$ cat src/rtl/block_transfer_sequencer_pkg.sv
`default_nettype none
// ==========================================================================
// block_transfer_sequencer_pkg : LDM/STM decode fields and sequencer states
// Revision: 1.0
// ==========================================================================
package block_transfer_sequencer_pkg;

  localparam logic [2:0] c_BLOCK_MODE = 3'b100;

  localparam int c_MODE_HI = 27;
  localparam int c_MODE_LO = 25;
  localparam int c_P_BIT   = 24;
  localparam int c_U_BIT   = 23;
  localparam int c_W_BIT   = 21;
  localparam int c_L_BIT   = 20;
  localparam int c_RN_HI   = 19;
  localparam int c_RN_LO   = 16;
  localparam int c_LIST_HI = 15;
  localparam int c_LIST_LO = 0;

  localparam logic [1:0] c_ST_IDLE = 2'd0;
  localparam logic [1:0] c_ST_SEQ  = 2'd1;
  localparam logic [1:0] c_ST_WBB  = 2'd2;

  // Addressing-mode and base context held for the whole sequence
  typedef struct packed {
    logic       p;
    logic       u;
    logic       w;
    logic       l;
    logic [3:0] rn;
  } bt_ctx_t;

endpackage
`default_nettype wire

$ cat src/rtl/block_transfer_sequencer_if.sv
`default_nettype none
// ==========================================================================
// block_transfer_sequencer_if : ID-stage <-> block transfer sequencer bus
// Revision: 1.0
// ==========================================================================
interface block_transfer_sequencer_if #(
  parameter int ADDRESS_LEN = 32,
  parameter int OFFSET_W    = 8
);
  logic [ADDRESS_LEN-1:0] instruction;
  logic                   instr_valid;
  logic                   cond_pass;
  logic                   hazard;
  logic                   flush;
  logic                   freeze;
  logic                   busy;
  logic                   uop_valid;
  logic                   uop_load;
  logic [3:0]             uop_rn;
  logic [3:0]             uop_reg;
  logic [OFFSET_W-1:0]    uop_offset;
  logic                   uop_wb_base;
  logic                   uop_last;

  modport master (
    output instruction, instr_valid, cond_pass, hazard, flush,
    input  freeze, busy, uop_valid, uop_load, uop_rn, uop_reg,
           uop_offset, uop_wb_base, uop_last
  );

  modport slave (
    input  instruction, instr_valid, cond_pass, hazard, flush,
    output freeze, busy, uop_valid, uop_load, uop_rn, uop_reg,
           uop_offset, uop_wb_base, uop_last
  );
endinterface
`default_nettype wire

$ cat src/rtl/block_transfer_sequencer_lowest_set_bit.sv
`default_nettype none
// ==========================================================================
// lowest_set_bit : 16-bit priority encoder, index of the least significant 1
// Revision: 1.0
// ==========================================================================
module lowest_set_bit (
  input  logic [15:0] vec_i,
  output logic [3:0]  idx_o,
  output logic        any_set_o
);

  always_comb begin
    idx_o = 4'd0;
    for (int i = 15; i >= 0; i--) begin
      if (vec_i[i]) idx_o = 4'(i);
    end
  end

  assign any_set_o = |vec_i;

endmodule
`default_nettype wire

$ cat src/rtl/block_transfer_sequencer.sv
`default_nettype none
// ==========================================================================
// block_transfer_sequencer : splits LDM/STM into single-register micro-ops
// Revision: 1.0
// ==========================================================================
module block_transfer_sequencer
  import block_transfer_sequencer_pkg::*;
#(
  parameter int ADDRESS_LEN = 32,
  parameter int OFFSET_W    = 8
) (
  input logic                        clk,
  input logic                        rst,
  block_transfer_sequencer_if.slave  bus
);

  localparam logic [OFFSET_W-1:0] c_FOUR = OFFSET_W'(4);

  logic [1:0]          state_q, state_d;
  logic [15:0]         mask_q, mask_d;
  logic [OFFSET_W-1:0] acc_q, acc_d;
  bt_ctx_t             ctx_q, ctx_d;
  logic [4:0]          n_q, n_d;
  logic                wben_q, wben_d;

  logic [ADDRESS_LEN-1:0] w_instr;
  bt_ctx_t                w_dec;
  logic [15:0]            w_list;
  logic                   w_block;
  logic                   w_unused;
  logic [4:0]             w_count;
  logic [OFFSET_W-1:0]    w_n4;
  logic [OFFSET_W-1:0]    w_start_off;
  logic [OFFSET_W-1:0]    w_wb_n4;
  logic                   w_start;

  assign w_instr   = bus.instruction;
  assign w_block   = (w_instr[c_MODE_HI:c_MODE_LO] == c_BLOCK_MODE);
  assign w_dec.p   = w_instr[c_P_BIT];
  assign w_dec.u   = w_instr[c_U_BIT];
  assign w_dec.w   = w_instr[c_W_BIT];
  assign w_dec.l   = w_instr[c_L_BIT];
  assign w_dec.rn  = w_instr[c_RN_HI:c_RN_LO];
  assign w_list    = w_instr[c_LIST_HI:c_LIST_LO];
  assign w_unused  = ^{w_instr[31:28], w_instr[22]};

  always_comb begin
    w_count = 5'd0;
    for (int i = 0; i < 16; i++) begin
      w_count = w_count + {4'd0, w_list[i]};
    end
  end

  assign w_n4    = OFFSET_W'({w_count, 2'b00});
  assign w_wb_n4 = OFFSET_W'({n_q, 2'b00});

  // First-issued (lowest) address relative to Rn for each addressing mode
  always_comb begin
    case ({w_dec.p, w_dec.u})
      2'b01:   w_start_off = '0;
      2'b11:   w_start_off = c_FOUR;
      2'b00:   w_start_off = c_FOUR - w_n4;
      default: w_start_off = '0 - w_n4;
    endcase
  end

  assign w_start = rst & (state_q == c_ST_IDLE) & bus.instr_valid & w_block
                 & bus.cond_pass & ~bus.hazard & ~bus.flush & (|w_list);

  logic [3:0]  w_idx;
  logic        w_any;
  logic [15:0] w_rest;
  logic [3:0]  w_rest_idx_unused;
  logic        w_rest_any;

  assign w_rest = mask_q & (mask_q - 16'd1);

  lowest_set_bit u_lsb_cur (
    .vec_i     (mask_q),
    .idx_o     (w_idx),
    .any_set_o (w_any)
  );

  lowest_set_bit u_lsb_rest (
    .vec_i     (w_rest),
    .idx_o     (w_rest_idx_unused),
    .any_set_o (w_rest_any)
  );

  logic w_issue_seq;
  logic w_issue_wbb;
  logic w_valid;
  logic w_last;

  assign w_issue_seq = (state_q == c_ST_SEQ) & ~bus.hazard & ~bus.flush & w_any;
  assign w_issue_wbb = (state_q == c_ST_WBB) & ~bus.hazard & ~bus.flush;
  assign w_valid     = w_issue_seq | w_issue_wbb;
  assign w_last      = (w_issue_seq & ~w_rest_any & ~wben_q) | w_issue_wbb;

  always_comb begin
    bus.uop_valid   = w_valid;
    bus.uop_load    = w_issue_seq & ctx_q.l;
    bus.uop_rn      = w_valid ? ctx_q.rn : 4'd0;
    bus.uop_reg     = 4'd0;
    bus.uop_offset  = '0;
    bus.uop_wb_base = w_issue_wbb;
    bus.uop_last    = w_last;
    if (w_issue_seq) begin
      bus.uop_reg    = w_idx;
      bus.uop_offset = acc_q;
    end else if (w_issue_wbb) begin
      bus.uop_reg    = ctx_q.rn;
      bus.uop_offset = ctx_q.u ? w_wb_n4 : ('0 - w_wb_n4);
    end
  end

  // Freeze releases in the cycle the last micro-op issues so fetch resumes at that edge
  assign bus.freeze = w_start
                    | ((state_q != c_ST_IDLE) & ~bus.flush & ~(w_valid & w_last));
  assign bus.busy   = (state_q != c_ST_IDLE);

  always_comb begin
    state_d = state_q;
    mask_d  = mask_q;
    acc_d   = acc_q;
    ctx_d   = ctx_q;
    n_d     = n_q;
    wben_d  = wben_q;
    if (bus.flush) begin
      state_d = c_ST_IDLE;
      mask_d  = '0;
    end else begin
      case (state_q)
        c_ST_IDLE: begin
          if (w_start) begin
            state_d = c_ST_SEQ;
            mask_d  = w_list;
            acc_d   = w_start_off;
            ctx_d   = w_dec;
            n_d     = w_count;
            // A load that includes Rn keeps the loaded value instead of the writeback
            wben_d  = w_dec.w & ~(w_dec.l & w_list[w_dec.rn]);
          end
        end
        c_ST_SEQ: begin
          if (w_issue_seq) begin
            mask_d = w_rest;
            acc_d  = acc_q + c_FOUR;
            if (!w_rest_any) state_d = wben_q ? c_ST_WBB : c_ST_IDLE;
          end
        end
        c_ST_WBB: begin
          if (w_issue_wbb) state_d = c_ST_IDLE;
        end
        default: state_d = c_ST_IDLE;
      endcase
    end
  end

  always_ff @(posedge clk) begin
    if (!rst) begin
      state_q <= c_ST_IDLE;
      mask_q  <= '0;
      acc_q   <= '0;
      ctx_q   <= '0;
      n_q     <= '0;
      wben_q  <= 1'b0;
    end else begin
      state_q <= state_d;
      mask_q  <= mask_d;
      acc_q   <= acc_d;
      ctx_q   <= ctx_d;
      n_q     <= n_d;
      wben_q  <= wben_d;
    end
  end

endmodule
`default_nettype wire

$ cat src/flat_wrapper.sv
// flat-port wrapper written by rule: the top's interface ports become plain ports
module block_transfer_sequencer_flat import block_transfer_sequencer_pkg::*;
#(
  parameter int ADDRESS_LEN = 32,
  parameter int OFFSET_W    = 8
)
  (clk, rst, bus_instruction, bus_instr_valid, bus_cond_pass, bus_hazard, bus_flush, bus_freeze, bus_busy, bus_uop_valid, bus_uop_load, bus_uop_rn, bus_uop_reg, bus_uop_offset, bus_uop_wb_base, bus_uop_last);
  block_transfer_sequencer_if #(.ADDRESS_LEN(ADDRESS_LEN), .OFFSET_W(OFFSET_W)) bus_i ();
  input logic clk;
  input logic rst;
  input wire logic [$bits(bus_i.instruction)-1:0] bus_instruction;
  input wire logic [$bits(bus_i.instr_valid)-1:0] bus_instr_valid;
  input wire logic [$bits(bus_i.cond_pass)-1:0] bus_cond_pass;
  input wire logic [$bits(bus_i.hazard)-1:0] bus_hazard;
  input wire logic [$bits(bus_i.flush)-1:0] bus_flush;
  output wire logic [$bits(bus_i.freeze)-1:0] bus_freeze;
  output wire logic [$bits(bus_i.busy)-1:0] bus_busy;
  output wire logic [$bits(bus_i.uop_valid)-1:0] bus_uop_valid;
  output wire logic [$bits(bus_i.uop_load)-1:0] bus_uop_load;
  output wire logic [$bits(bus_i.uop_rn)-1:0] bus_uop_rn;
  output wire logic [$bits(bus_i.uop_reg)-1:0] bus_uop_reg;
  output wire logic [$bits(bus_i.uop_offset)-1:0] bus_uop_offset;
  output wire logic [$bits(bus_i.uop_wb_base)-1:0] bus_uop_wb_base;
  output wire logic [$bits(bus_i.uop_last)-1:0] bus_uop_last;
  assign bus_i.instruction = bus_instruction;
  assign bus_i.instr_valid = bus_instr_valid;
  assign bus_i.cond_pass = bus_cond_pass;
  assign bus_i.hazard = bus_hazard;
  assign bus_i.flush = bus_flush;
  assign bus_freeze = bus_i.freeze;
  assign bus_busy = bus_i.busy;
  assign bus_uop_valid = bus_i.uop_valid;
  assign bus_uop_load = bus_i.uop_load;
  assign bus_uop_rn = bus_i.uop_rn;
  assign bus_uop_reg = bus_i.uop_reg;
  assign bus_uop_offset = bus_i.uop_offset;
  assign bus_uop_wb_base = bus_i.uop_wb_base;
  assign bus_uop_last = bus_i.uop_last;
  block_transfer_sequencer #(.ADDRESS_LEN(ADDRESS_LEN), .OFFSET_W(OFFSET_W)) u_core (.clk(clk), .rst(rst), .bus(bus_i));
endmodule
$ cat config.mk
export PLATFORM = ihp-sg13g2
export DESIGN_NAME = block_transfer_sequencer_flat
export DESIGN_NICKNAME = d
export VERILOG_FILES = /design/src/rtl/block_transfer_sequencer_pkg.sv /design/src/rtl/block_transfer_sequencer_if.sv /design/src/rtl/block_transfer_sequencer_lowest_set_bit.sv /design/src/rtl/block_transfer_sequencer.sv /design/src/flat_wrapper.sv
export SDC_FILE = /design/constraint.sdc
export NUM_CORES = 1
export LEC_CHECK = 0
export BUFFER_PORTS_ARGS = -buffer_cell sg13g2_buf_2
export CORE_UTILIZATION = 50
export CTS_CLUSTER_DIAMETER = 150
export DETAILED_ROUTE_END_ITERATION = 10
export PLACE_DENSITY = 0.73
export REMOVE_ABC_BUFFERS = 1
export SYNTH_ARGS = -nofsm -noshare
export SYNTH_HDL_FRONTEND = slang
export SYNTH_HIERARCHICAL = 1
export SYNTH_SLANG_ARGS = --single-unit
$ cat constraint.sdc
create_clock -name clk -period 3.3 [get_ports clk]
set_input_delay 0.66 -clock clk [delete_from_list [all_inputs] [get_ports clk]]
set_output_delay 0.66 -clock clk [all_outputs]
set_load 0.1 [all_outputs]
==> results of run 1 <==
==> cell usage in the layout, fill, tap and decap left out, types with 3 or more instances in the layout <==
cell,instances
and2_1,28
or3_1,5
nand3_1,15
tiehi,36
dfrbpq_1,35
and4_1,3
a22oi_1,12
nor4_1,4
inv_1,28
o21ai_1,61
buf_4,9
mux2_1,12
a21oi_1,50
xor2_1,6
buf_2,53
a221oi_1,7
nor3_1,18
nor4_2,8
xnor2_1,17
nor2b_1,15
nand2_1,67
nand2b_1,22
tielo,3
or4_1,4
buf_1,64
or2_1,13
nor2_1,35
mux4_1,5
nand4_1,7
a21o_1,13
nor2_2,6
and3_1,7
nand3b_1,4
==> per-stage QoR <==
stage                     hold WS, ns  instances
final                           0.303        684
after global routing            0.316        684
after CTS                       0.303        668
after detailed placement        0.292        654
after global placement          0.287        654
after floorplan                 0.277        552
==> routing by layer <==
metal   wire length, um  track usage (%)  vias up
Metal1                -                -     2169
Metal2             7930             23.4     1896
Metal3             7080             14.0      183
Metal4              801            0.175        0
Metal5                0                0        -
==> state kept, by name (all words and copies together) (netlist names) <==
name	flops
u_core/wben_q	1
u_core/state_q	2
u_core/n_q	5
u_core/ctx_q	6
u_core/acc_q	6
u_core/mask_q	16
==> path summary, 6_finish.rpt <==
check                           startpoint                              to  slack, ns
max          u_core/mask_q[3]$_SDFFE_PP0P_                      bus_freeze       0.13
max reg2reg  u_core/mask_q[3]$_SDFFE_PP0P_  u_core/state_q[0]$_SDFFE_PP0P_       1.16
min           u_core/ctx_q[4]$_SDFFE_PN0P_    u_core/ctx_q[4]$_SDFFE_PN0P_       0.30
min reg2reg   u_core/ctx_q[4]$_SDFFE_PN0P_    u_core/ctx_q[4]$_SDFFE_PN0P_       0.30
==> power groups by stage <==
stage	registers [uW]	clock network (uW)	logic, uW
2_1_floorplan	598	0	257
3_3_place_gp	598	0	350
3_5_place_dp	598	0	359
4_1_cts	591	217	362
5_1_grt	590	238	421
6_report	591	212	381
==> area by class of cell <==
| type | instances | area [um2] | area share (%) |
|---|---|---|---|
| Clock buffer | 9 | 131 | 1.63 |
| Tie cell | 39 | 283 | 3.53 |
| Inverter | 24 | 131 | 1.63 |
| Timing Repair Buffer | 119 | 1010 | 12.6 |
| Clock inverter | 4 | 21.8 | 0.271 |
| Sequential cell | 36 | 1770 | 22.0 |
| Multi-Input combinational cell | 453 | 4680 | 58.3 |
==> critical path, cell delays in order, from the launching register on <==
cell and delay (ns):
dfrbpq_2 0.22, or4_1 0.22, or3_1 0.15, or4_1 0.25
nor3_2 0.10, nand2b_1 0.12, buf_2 0.12, o21ai_1 0.10
inv_1 0.05, or2_1 0.12, nor2b_2 0.05, nand3_1 0.08
or2_1 0.14, nand2b_1 0.10, o21ai_1 0.14, nor3_1 0.06
or2_1 0.15, buf_16 0.11
==> timing repair <==
action,4_1_cts,5_1_grt
setup endpoints to repair,1,2
cloned,0,0
pin swaps,0,18
resized for setup,0,6
setup buffers,1,16
==> key figures, run 1 <==
Job
  • MaxCap Viol Count: 0

Routing
  • Via count: between 4,000 and 5,000
  • Final wirelength: 15.8 mm
  • DR pass1 iterations: 5
  • Post-DRT Antenna Nets: 0
  • Routed wire per std cell: about 23 um
  • DRC viols: 0
  • DR vias/cell: between 6 and 7
  • Initial DRC count: 250

Clock tree
  • H-tree depth: 3
  • Worst-skew pair later-pin latency: between 0.2 and 0.25 ns
  • Clk slew on worst S/H paths: approximately 0.040 ns
  • Post-CTS Hold Fix Bufs: 0
  • Clock tree buffer depth: 2
  • CTS tree: done
  • CTS buffer count: 9
  • Clock sink total: 36
  • Root buffer cell: buf_4

Pwr
  • Combinational share of power: between 30% and 40%
  • Clk pwr share: roughly 18%
  • Flop pwr share: 49.9%
  • Net Sw Frac: 27.7%
  • P_sw: roughly 330 uW
  • PD cells: ~150 mW/mm2
  • P_int: around 860 uW
  • Worst VDD drop: 3.03 mV
  • Total Power: approximately 1200 uW
  • Leakage: between 0.3 and 0.4 uW

Hold path
  • Min-Delay Path Depth: 2
  • HP Class: flop to flop

STA
  • Slew headroom: between 90% and 100%
  • Period minus WS final: about 3.2 ns
  • Slew Limit Fails: 0
  • Hold Vio Cnt, Final: 0
  • Max Freq: 315 MHz
  • Final worst slack: between 0.1 and 0.15 ns
  • Final setup TNS: 0 ns
  • Worst Tran Pin Value: between 0.2 and 0.25 ns
  • Setup Viol. Count Final: 0
  • Max-fanout violation count: 0
  • Setup Skew: approximately 0.0028 ns
  • Crit share post-route: just under 100%

Floorplan
  • Initial Util: just over 50%
  • Num rows: 31
  • Tap cells: 0
  • Die ar.: ~0.024 mm2
  • Boundary pin count: 60
  • Core ar.: 0.0138 mm2
  • Die height: 154 um
  • Die width: 154 um

Placement
  • Placed cell area: between 0.007 and 0.008 mm2
  • Routability-driven placement congestion ratio: 0.515
  • DPL Wire Length: around 13 mm
  • PortBufs: 52
  • Worst slack at placement: 0.105 ns

Final layout
  • Ant. Diodes: 0
  • FILL cells: between 800 and 900
  • # nets final: 720
  • Share of cells above drive strength 1: roughly 13%
  • Cell area after layout: 0.00803 mm2
  • Final Util: between 50% and 60%
  • Syn-to-layout area delta: 14.0%

Global routing
  • GRT Resource Usage Total: under 10%
  • First-pass GRT wire length: about 25 mm
  • Initial antenna violation count: 0
  • Gr ovfl total: 0
  • Largest net degree at the start of global routing: 9
  • Vias in the first global route: 4,096

Setup path
  • CP Capture Type: output pin
  • Worst Path Max Fanout: 7
  • Required time worst endpoint: roughly 2.6 ns
  • CP arrival: around 2.5 ns
  • R2R cell count: 16
  • Crit start category: flop
  • CP Class: flop to output pin

Synth
  • Syn Inst Count: 558
  • Mapped Avg Cell Area: about 13 um2
  • Synth warn: 6
  • Post-Syn Area: just over 0.007 mm2

Run status
  • Status: finished, final reports clean
(Power assumes the default switching activity.)
==> inputs of run 2 (changes only) <==
--- a/config.mk
+++ b/config.mk
@@ -6,6 +6,8 @@
 export NUM_CORES = 1
 export LEC_CHECK = 0
 export BUFFER_PORTS_ARGS = -buffer_cell sg13g2_buf_2
+export CAP_MARGIN = 10
+export CORE_MARGIN = 17
 export CORE_UTILIZATION = 50
 export CTS_CLUSTER_DIAMETER = 150
 export DETAILED_ROUTE_END_ITERATION = 10
==> run 2 against run 1 <==
  * Critical path depth unchanged
  * Die area decreased by 1.3%
  * Total power is 0.28% lower
  * Via count down 2.0%
  * Critical endpoint unchanged
  * Largest cell class unchanged
==> key figures, run 2 (synthesis gave the netlist of run 1 again) <==
STA
  • Max Freq: 306 MHz (was 315 MHz)
  • Worst Tran Pin Value: 0.281 ns (was 0.248 ns)
  • Slew Limit Fails: 0 (unchanged)
  • Period minus WS final: 3.27 ns (was 3.17 ns)
  • RSZ-0062 raised after global routing: yes
  • Setup Viol. Count Final: 0 (unchanged)
  • Setup Skew: 0.00756 ns (was 0.00284 ns)
  • Final setup TNS: 0 ns (unchanged)
  • Max-fanout violation count: 0 (unchanged)
  • Slew headroom: 88.8% (was 90.1%)
  • Crit share post-route: 99.1% (was 96.1%)
  • Hold Vio Cnt, Final: 0 (unchanged)
  • Final worst slack: 0.0293 ns (was 0.130 ns)

Pwr
  • Combinational share of power: 31.6% (was 32.2%)
  • Worst VDD drop: 8.30 mV (was 3.03 mV)
  • Clk pwr share: 18.3% (was 17.9%)
  • Flop pwr share: 50.1% (was 49.9%)
  • PD cells: 148 mW/mm2 (was 147 mW/mm2)
  • P_sw: 329 uW (was 328 uW)
  • Total Power: 1180 uW (about the same)
  • P_int: 851 uW (was 855 uW)
  • Net Sw Frac: 27.9% (was 27.7%)
  • Leakage: 0.367 uW (was 0.392 uW)

Floorplan
  • Die width: 153 um (was 154 um)
  • Initial Util: 52.6% (was 50.9%)
  • Boundary pin count: 60 (unchanged)
  • Core ar.: 0.0134 mm2 (was 0.0138 mm2)
  • Num rows: 30 (was 31)
  • Die ar.: 0.0233 mm2 (was 0.0236 mm2)
  • Tap cells: 0 (unchanged)
  • Die height: 153 um (was 154 um)

Routing
  • Final wirelength: 15.8 mm (about the same)
  • WL Metal2: 8.26 mm (was 7.93 mm)
  • Post-DRT Antenna Nets: 0 (unchanged)
  • Routed wire per std cell: 23.4 um (was 23.1 um)
  • Via count: 4,162 (was 4,248)
  • DR vias/cell: 6.16 (was 6.21)
  • DR WL Metal3: 7.11 mm (was 7.08 mm)
  • DR WL Metal4: 470 um (was 801 um)
  • DR pass1 iterations: 5 (unchanged)
  • DRC viols: 0 (unchanged)
  • Initial DRC count: 326 (was 250)

Setup path
  • Crit-path most repeated cell: nand2b_1 (was or2_1)
  • Worst Path Max Fanout: 4 (was 7)
  • Crit-path cells: or4_1, or3_1, or4_1, nor3_2, nand2b_1, nor3_2, nand2b_1, and2_2, nor2_2, nor2b_2, nand3_1, or2_1, nand2b_1, o21ai_1, nor3_1, or2_1, buf_16 (was or4_1, or3_1, or4_1, nor3_2, nand2b_1, buf_2, o21ai_1, inv_1, or2_1, nor2b_2, nand3_1, or2_1, nand2b_1, o21ai_1, nor3_1, or2_1, buf_16)
  • Buffers & Inverters on Critical Path: 1 (was 3)
  • CP Capture Type: output pin (unchanged)
  • Crit path largest cell delay: 0.26 ns (was 0.25 ns)
  • CP max stage cell: or4_1 (unchanged)
  • CP Class: flop to output pin (unchanged)
  • CP arrival: 2.61 ns (was 2.51 ns)
  • Crit start category: flop (unchanged)
  • Required time worst endpoint: 2.64 ns (about the same)
  • Delay-heaviest family, CP: simple AND/OR/NAND/NOR gates (unchanged)

Placement
  • Worst slack at placement: 0.0780 ns (was 0.105 ns)
  • Routability-driven placement congestion ratio: 0.559 (was 0.515)
  • DPL Wire Length: 12.7 mm (was 12.6 mm)
  • Placed cell area: 0.00770 mm2 (was 0.00773 mm2)
  • PortBufs: 52 (unchanged)

Global routing
  • Vias in the first global route: 4,054 (was 4,096)
  • Largest net degree at the start of global routing: 9 (unchanged)
  • Gr ovfl total: 0 (unchanged)
  • Initial antenna violation count: 0 (unchanged)
  • GRT Resource Usage Total: 9.13% (was 9.10%)
  • First-pass GRT wire length: 25.2 mm (was 25.3 mm)

Final layout
  • Commonest non-fill, non-tap cell in the layout: nand2_1 (unchanged)
  • Syn-to-layout area delta: 13.5% (was 14.0%)
  • Top flop regs: u_core/mask_q x16, u_core/acc_q x6, u_core/ctx_q x6 (unchanged)
  • Max reg flops: 16 (unchanged)
  • Reg with most FFs: u_core/mask_q (unchanged)
  • Cell area after layout: 0.00800 mm2 (was 0.00803 mm2)
  • Ant. Diodes: 0 (unchanged)
  • Share of cells above drive strength 1: 13.5% (was 12.9%)
  • Final Util: 59.7% (was 58.0%)
  • # nets final: 712 (was 720)
  • Most frequent cells in the layout: 67 x nand2_1, 61 x o21ai_1, 54 x buf_2, 54 x buf_1, 50 x a21oi_1 (was 67 x nand2_1, 64 x buf_1, 61 x o21ai_1)

Clock tree
  • Post-CTS Hold Fix Bufs: 0 (unchanged)
  • CTS tree: done (unchanged)
  • Clock sink total: 36 (unchanged)
  • Clk slew on worst S/H paths: 0.04 ns (about the same)
  • CTS buffer count: 9 (unchanged)
  • Root buffer cell: buf_4 (unchanged)
  • Clock tree buffer depth: 2 (unchanged)
  • H-tree depth: 3 (unchanged)
  • Worst-skew pair later-pin latency: 0.23 ns (about the same)

Job
  • MaxCap Viol Count: 0 (unchanged)

Hold path
  • HP Class: flop to flop (unchanged)

Run status
  • Status: finished, final reports clean (unchanged)
[run 2: power by group through the flow]
stage	registers (uW)	logic (uW)	clock network, uW
2_1_floorplan	598	257	0
3_3_place_gp	598	347	0
3_5_place_dp	598	357	0
4_1_cts	590	359	219
5_1_grt	590	413	238
6_report	591	373	216
[run 2: per-layer routing]
| layer | up-vias | track usage [%] | part of all wire [%] |
|---|---|---|---|
| Metal2 | 1906 | 23.3 | 52 |
| Metal5 | - | 0 | 0 |
| Metal1 | 2152 | - | - |
| Metal4 | 0 | 0.157 | 3.0 |
| Metal3 | 104 | 14.2 | 45 |
[run 2: worst paths after layout]
kind / start / end / slack (ns) / depth (start not counted)
setup / recovery: u_core/mask_q[3]$_SDFFE_PP0P_ / bus_freeze / 0.03 / 17
hold / removal: u_core/ctx_q[3]$_SDFFE_PN0P_ / u_core/ctx_q[3]$_SDFFE_PN0P_ / 0.32 / 2
setup reg to reg: u_core/mask_q[3]$_SDFFE_PP0P_ / u_core/state_q[0]$_SDFFE_PP0P_ / 1.13 / 15
hold reg to reg: u_core/ctx_q[3]$_SDFFE_PN0P_ / u_core/ctx_q[3]$_SDFFE_PN0P_ / 0.32 / 2
[run 2: area by class of cell]
class	count	area [um2]
tie cells	39	283
clock inverters	4	21.8
flip-flops and latches	36	1760
repair buffers	111	974
inverters	24	131
fillers	791	5390
clock buffers	9	131
multi-input cells	453	4690
[run 2: metrics by stage]
stage                     instances  hold WS, ns
after CTS                       662        0.323
after detailed placement        649        0.311
final                           676        0.323
after global routing            676        0.350
after global placement          649        0.288
after floorplan                 552        0.277
[run 2: repair_timing]
action,in CTS,in global routing
setup buffers,0,14
resized for setup,1,7
hold endpoints to repair,0,0
setup endpoints to repair,1,2
pin swaps,0,9
gates cloned,0,0
[run 2: tightest hold or removal path, cell delays in order (launching register included)]
cell and delay [ns]:
dfrbpq_1 0.20, nand2_1 0.04, a21oi_1 0.05
==> inputs of run 3 (changes only) <==
--- a/config.mk
+++ b/config.mk
@@ -7,9 +7,9 @@
 export LEC_CHECK = 0
 export BUFFER_PORTS_ARGS = -buffer_cell sg13g2_buf_2
 export CAP_MARGIN = 10
-export CORE_MARGIN = 17
 export CORE_UTILIZATION = 50
 export CTS_CLUSTER_DIAMETER = 150
+export CTS_CLUSTER_SIZE = 6
 export DETAILED_ROUTE_END_ITERATION = 10
 export PLACE_DENSITY = 0.73
 export REMOVE_ABC_BUFFERS = 1
==> constraint.sdc (replaced) <==
create_clock -name clk -period 2.8 [get_ports clk]
set_input_delay 0.56 -clock clk [delete_from_list [all_inputs] [get_ports clk]]
set_output_delay 0.56 -clock clk [all_outputs]
set_load 0.1 [all_outputs]
==> run 3 against run 2 <==
  * The flow now finishes with violations (negative setup slack)
  * Largest cell class unchanged
  * First-iteration DRC count fell by 0.92%
  * Critical endpoint unchanged
  * Global-route usage rose by 0.52 points
  * Hold slack got worse by 0.015 ns
==> key figures, run 3 (synthesis gave the netlist of run 1 again) <==
Routing
  • Routed wire per std cell: 22.6 um (was 23.4 um)
  • DR pass1 iterations: 5 (unchanged)
  • DRC viols: 0 (unchanged)
  • Post-DRT Antenna Nets: 0 (unchanged)
  • Via count: 4,476 (was 4,162)
  • Initial DRC count: 323 (was 326)
  • Final wirelength: 16.5 mm (was 15.8 mm)
  • DR vias/cell: 6.13 (was 6.16)

Pwr
  • Leakage: 0.379 uW (was 0.367 uW)
  • PD cells: 169 mW/mm2 (was 148 mW/mm2)
  • Total Power: 1420 uW (was 1180 uW)
  • Worst VDD drop: 2.31 mV (was 8.30 mV)

Setup path
  • Crit start category: flop (unchanged)
  • Crit path largest cell delay: 0.23 ns (was 0.26 ns)
  • Crit-path cells: or4_1, or3_1, or4_1, nor3_2, nand2b_1, buf_2, o21ai_1, inv_1, or2_1, nor2b_2, nand3_1, or2_1, nand2b_1, o21ai_1, nor3_1, or2_1, buf_16 (was or4_1, or3_1, or4_1, nor3_2, nand2b_1, nor3_2, nand2b_1, and2_2, nor2_2, nor2b_2, nand3_1, or2_1, nand2b_1, o21ai_1, nor3_1, or2_1, buf_16)
  • Worst Path Max Fanout: 3 (was 4)
  • Crit-path most repeated cell: or2_1 (was nand2b_1)
  • Required time worst endpoint: 2.24 ns (was 2.64 ns)
  • CP Capture Type: output pin (unchanged)
  • Delay-heaviest family, CP: simple AND/OR/NAND/NOR gates (unchanged)
  • CP Class: flop to output pin (unchanged)
  • Buffers & Inverters on Critical Path: 3 (was 1)
  • CP arrival: 2.45 ns (was 2.61 ns)
  • CP max stage cell: or4_1 (unchanged)

STA
  • Final worst slack: -0.209 ns (was 0.0293 ns)
  • Slew headroom: 88.2% (was 88.8%)
  • Setup Viol. Count Final: 2 (was 0)
  • Worst Tran Pin Value: 0.296 ns (was 0.281 ns)
  • Setup Skew: 0.00640 ns (was 0.00756 ns)
  • Crit share post-route: 107%
  • Period minus WS final: 3.01 ns
  • Hold Vio Cnt, Final: 0 (unchanged)
  • RSZ-0062 raised after global routing: yes (unchanged)
  • Slew Limit Fails: 0 (unchanged)
  • Max-fanout violation count: 0 (unchanged)
  • Max Freq: between 300 and 400 MHz

Final layout
  • Top flop regs: u_core/mask_q x16, u_core/acc_q x6, u_core/ctx_q x6 (unchanged)
  • # nets final: 766 (was 712)
  • Most frequent cells in the layout: 101 x buf_1, 67 x nand2_1, 61 x buf_2, 61 x o21ai_1, 50 x a21oi_1 (was 67 x nand2_1, 61 x o21ai_1, 54 x buf_2, 54 x buf_1, 50 x a21oi_1)
  • Cell area after layout: 0.00842 mm2 (was 0.00800 mm2)
  • Reg with most FFs: u_core/mask_q (unchanged)
  • Final Util: 60.9% (was 59.7%)
  • Ant. Diodes: 0 (unchanged)
  • Syn-to-layout area delta: 19.6% (was 13.5%)
  • Max reg flops: 16 (unchanged)
  • Share of cells above drive strength 1: 13.3% (was 13.5%)
  • Commonest non-fill, non-tap cell in the layout: buf_1 (was nand2_1)

Global routing
  • Metal3 GRT Util: 14.9% (was 14.2%)
  • Initial antenna violation count: 0 (unchanged)
  • GRT Resource Usage Total: 9.64% (was 9.13%)
  • Busiest grt layer: Metal2 (unchanged)
  • Largest net degree at the start of global routing: 9 (unchanged)
  • Vias in the first global route: 4,357 (was 4,054)
  • First-pass GRT wire length: 26.9 mm (was 25.2 mm)
  • Grt Metal4 use: 0.0389% (was 0.157%)
  • Metal2 GRT Util: 24.8% (was 23.3%)
  • Gr ovfl total: 0 (unchanged)

Placement
  • Worst slack at placement: -0.109 ns (was 0.0780 ns)
  • Placed cell area: 0.00816 mm2 (was 0.00770 mm2)
  • DPL Wire Length: 13.4 mm (was 12.7 mm)
  • PortBufs: 52 (unchanged)
  • Routability-driven placement congestion ratio: 0.532 (was 0.559)

Clock tree
  • Clock sink total: 36 (unchanged)
  • Clock tree buffer depth: 2 (unchanged)
  • Root buffer cell: buf_4 (unchanged)
  • Worst-skew pair later-pin latency: 0.23 ns (about the same)
  • Clk slew on worst S/H paths: 0.04 ns (about the same)
  • Post-CTS Hold Fix Bufs: 0 (unchanged)
  • CTS buffer count: 9 (unchanged)
  • H-tree depth: 3 (unchanged)
  • CTS tree: done (unchanged)

Floorplan
  • Core ar.: 0.0138 mm2 (was 0.0134 mm2)
  • Die ar.: 0.0236 mm2 (was 0.0233 mm2)
  • Initial Util: 50.9% (was 52.6%)
  • Num rows: 31 (was 30)
  • Boundary pin count: 60 (unchanged)
  • Tap cells: 0 (unchanged)
  • Die height: 154 um (was 153 um)
  • Die width: 154 um (was 153 um)

Hold path
  • HP Class: flop to flop (unchanged)

Run status
  • Failing checks: negative setup slack
  • Status: complete, but fails checks (was finished, final reports clean)

Job
  • MaxCap Viol Count: 0 (unchanged)
[run 3: stage by stage]
step,cells,hold WS [ns],setup TNS [ns]
2_1_floorplan,552,0.277,-1.65
4_1_cts,728,0.313,-0.332
3_3_place_gp,706,0.289,-0.0995
3_5_place_dp,706,0.301,-0.109
6_report,730,0.308,-0.352
5_1_grt,730,0.324,-0.697
[run 3: what timing repair did]
| action | 4_1_cts | 5_1_grt |
|---|---|---|
| setup endpoints to repair | 2 | 9 |
| setup buffers | 10 | 3 |
| resized for setup | 4 | 2 |
| pin swaps | 1 | 5 |
[run 3: final cells by class]
cell class	instances	area, um2
fill	778	5420
multi-input combinational	453	4690
sequential	36	1770
timing repair buffer	165	1400
tie	39	283
clock buffer	9	131
inverter	24	131
clock inverter	4	21.8
[run 3: worst reg2reg max path, stage by stage (launching register included)]
cell,delay [ns]
dfrbpq_1,0.18
or4_1,0.23
or3_1,0.16
or4_1,0.19
nor3_2,0.09
nand2b_1,0.12
buf_2,0.11
o21ai_1,0.10
inv_1,0.05
or2_1,0.12
nor2b_2,0.05
nand3_1,0.09
or2_1,0.14
nand2b_1,0.10
buf_1,0.08
buf_1,0.06
nand2_1,0.04
a21oi_1,0.08
[run 3: path summary, 6_finish.rpt]
path	from	end	slack, ns	cells after the start
worst max-delay path	u_core/mask_q[0]$_SDFFE_PP0P_	bus_freeze	-0.21	17
worst min-delay path	u_core/ctx_q[4]$_SDFFE_PN0P_	u_core/ctx_q[4]$_SDFFE_PN0P_	0.31	2
worst min register to register	u_core/ctx_q[4]$_SDFFE_PN0P_	u_core/ctx_q[4]$_SDFFE_PN0P_	0.31	2
worst max register to register	u_core/mask_q[0]$_SDFFE_PP0P_	u_core/state_q[0]$_SDFFE_PP0P_	0.68	17
[run 3: routing by layer]
layer	vias to the layer above	routed length [um]
Metal1	2262	-
Metal2	2019	8220
Metal3	193	7350
Metal4	2	905
Metal5	-	4
[run 3: report_power, final]
part           internal (uW)  switching (uW)  total (uW)
sequential               695           0.768         696
clock                    122             129         251
combinational            206             266         472
total                   1020             395        1420
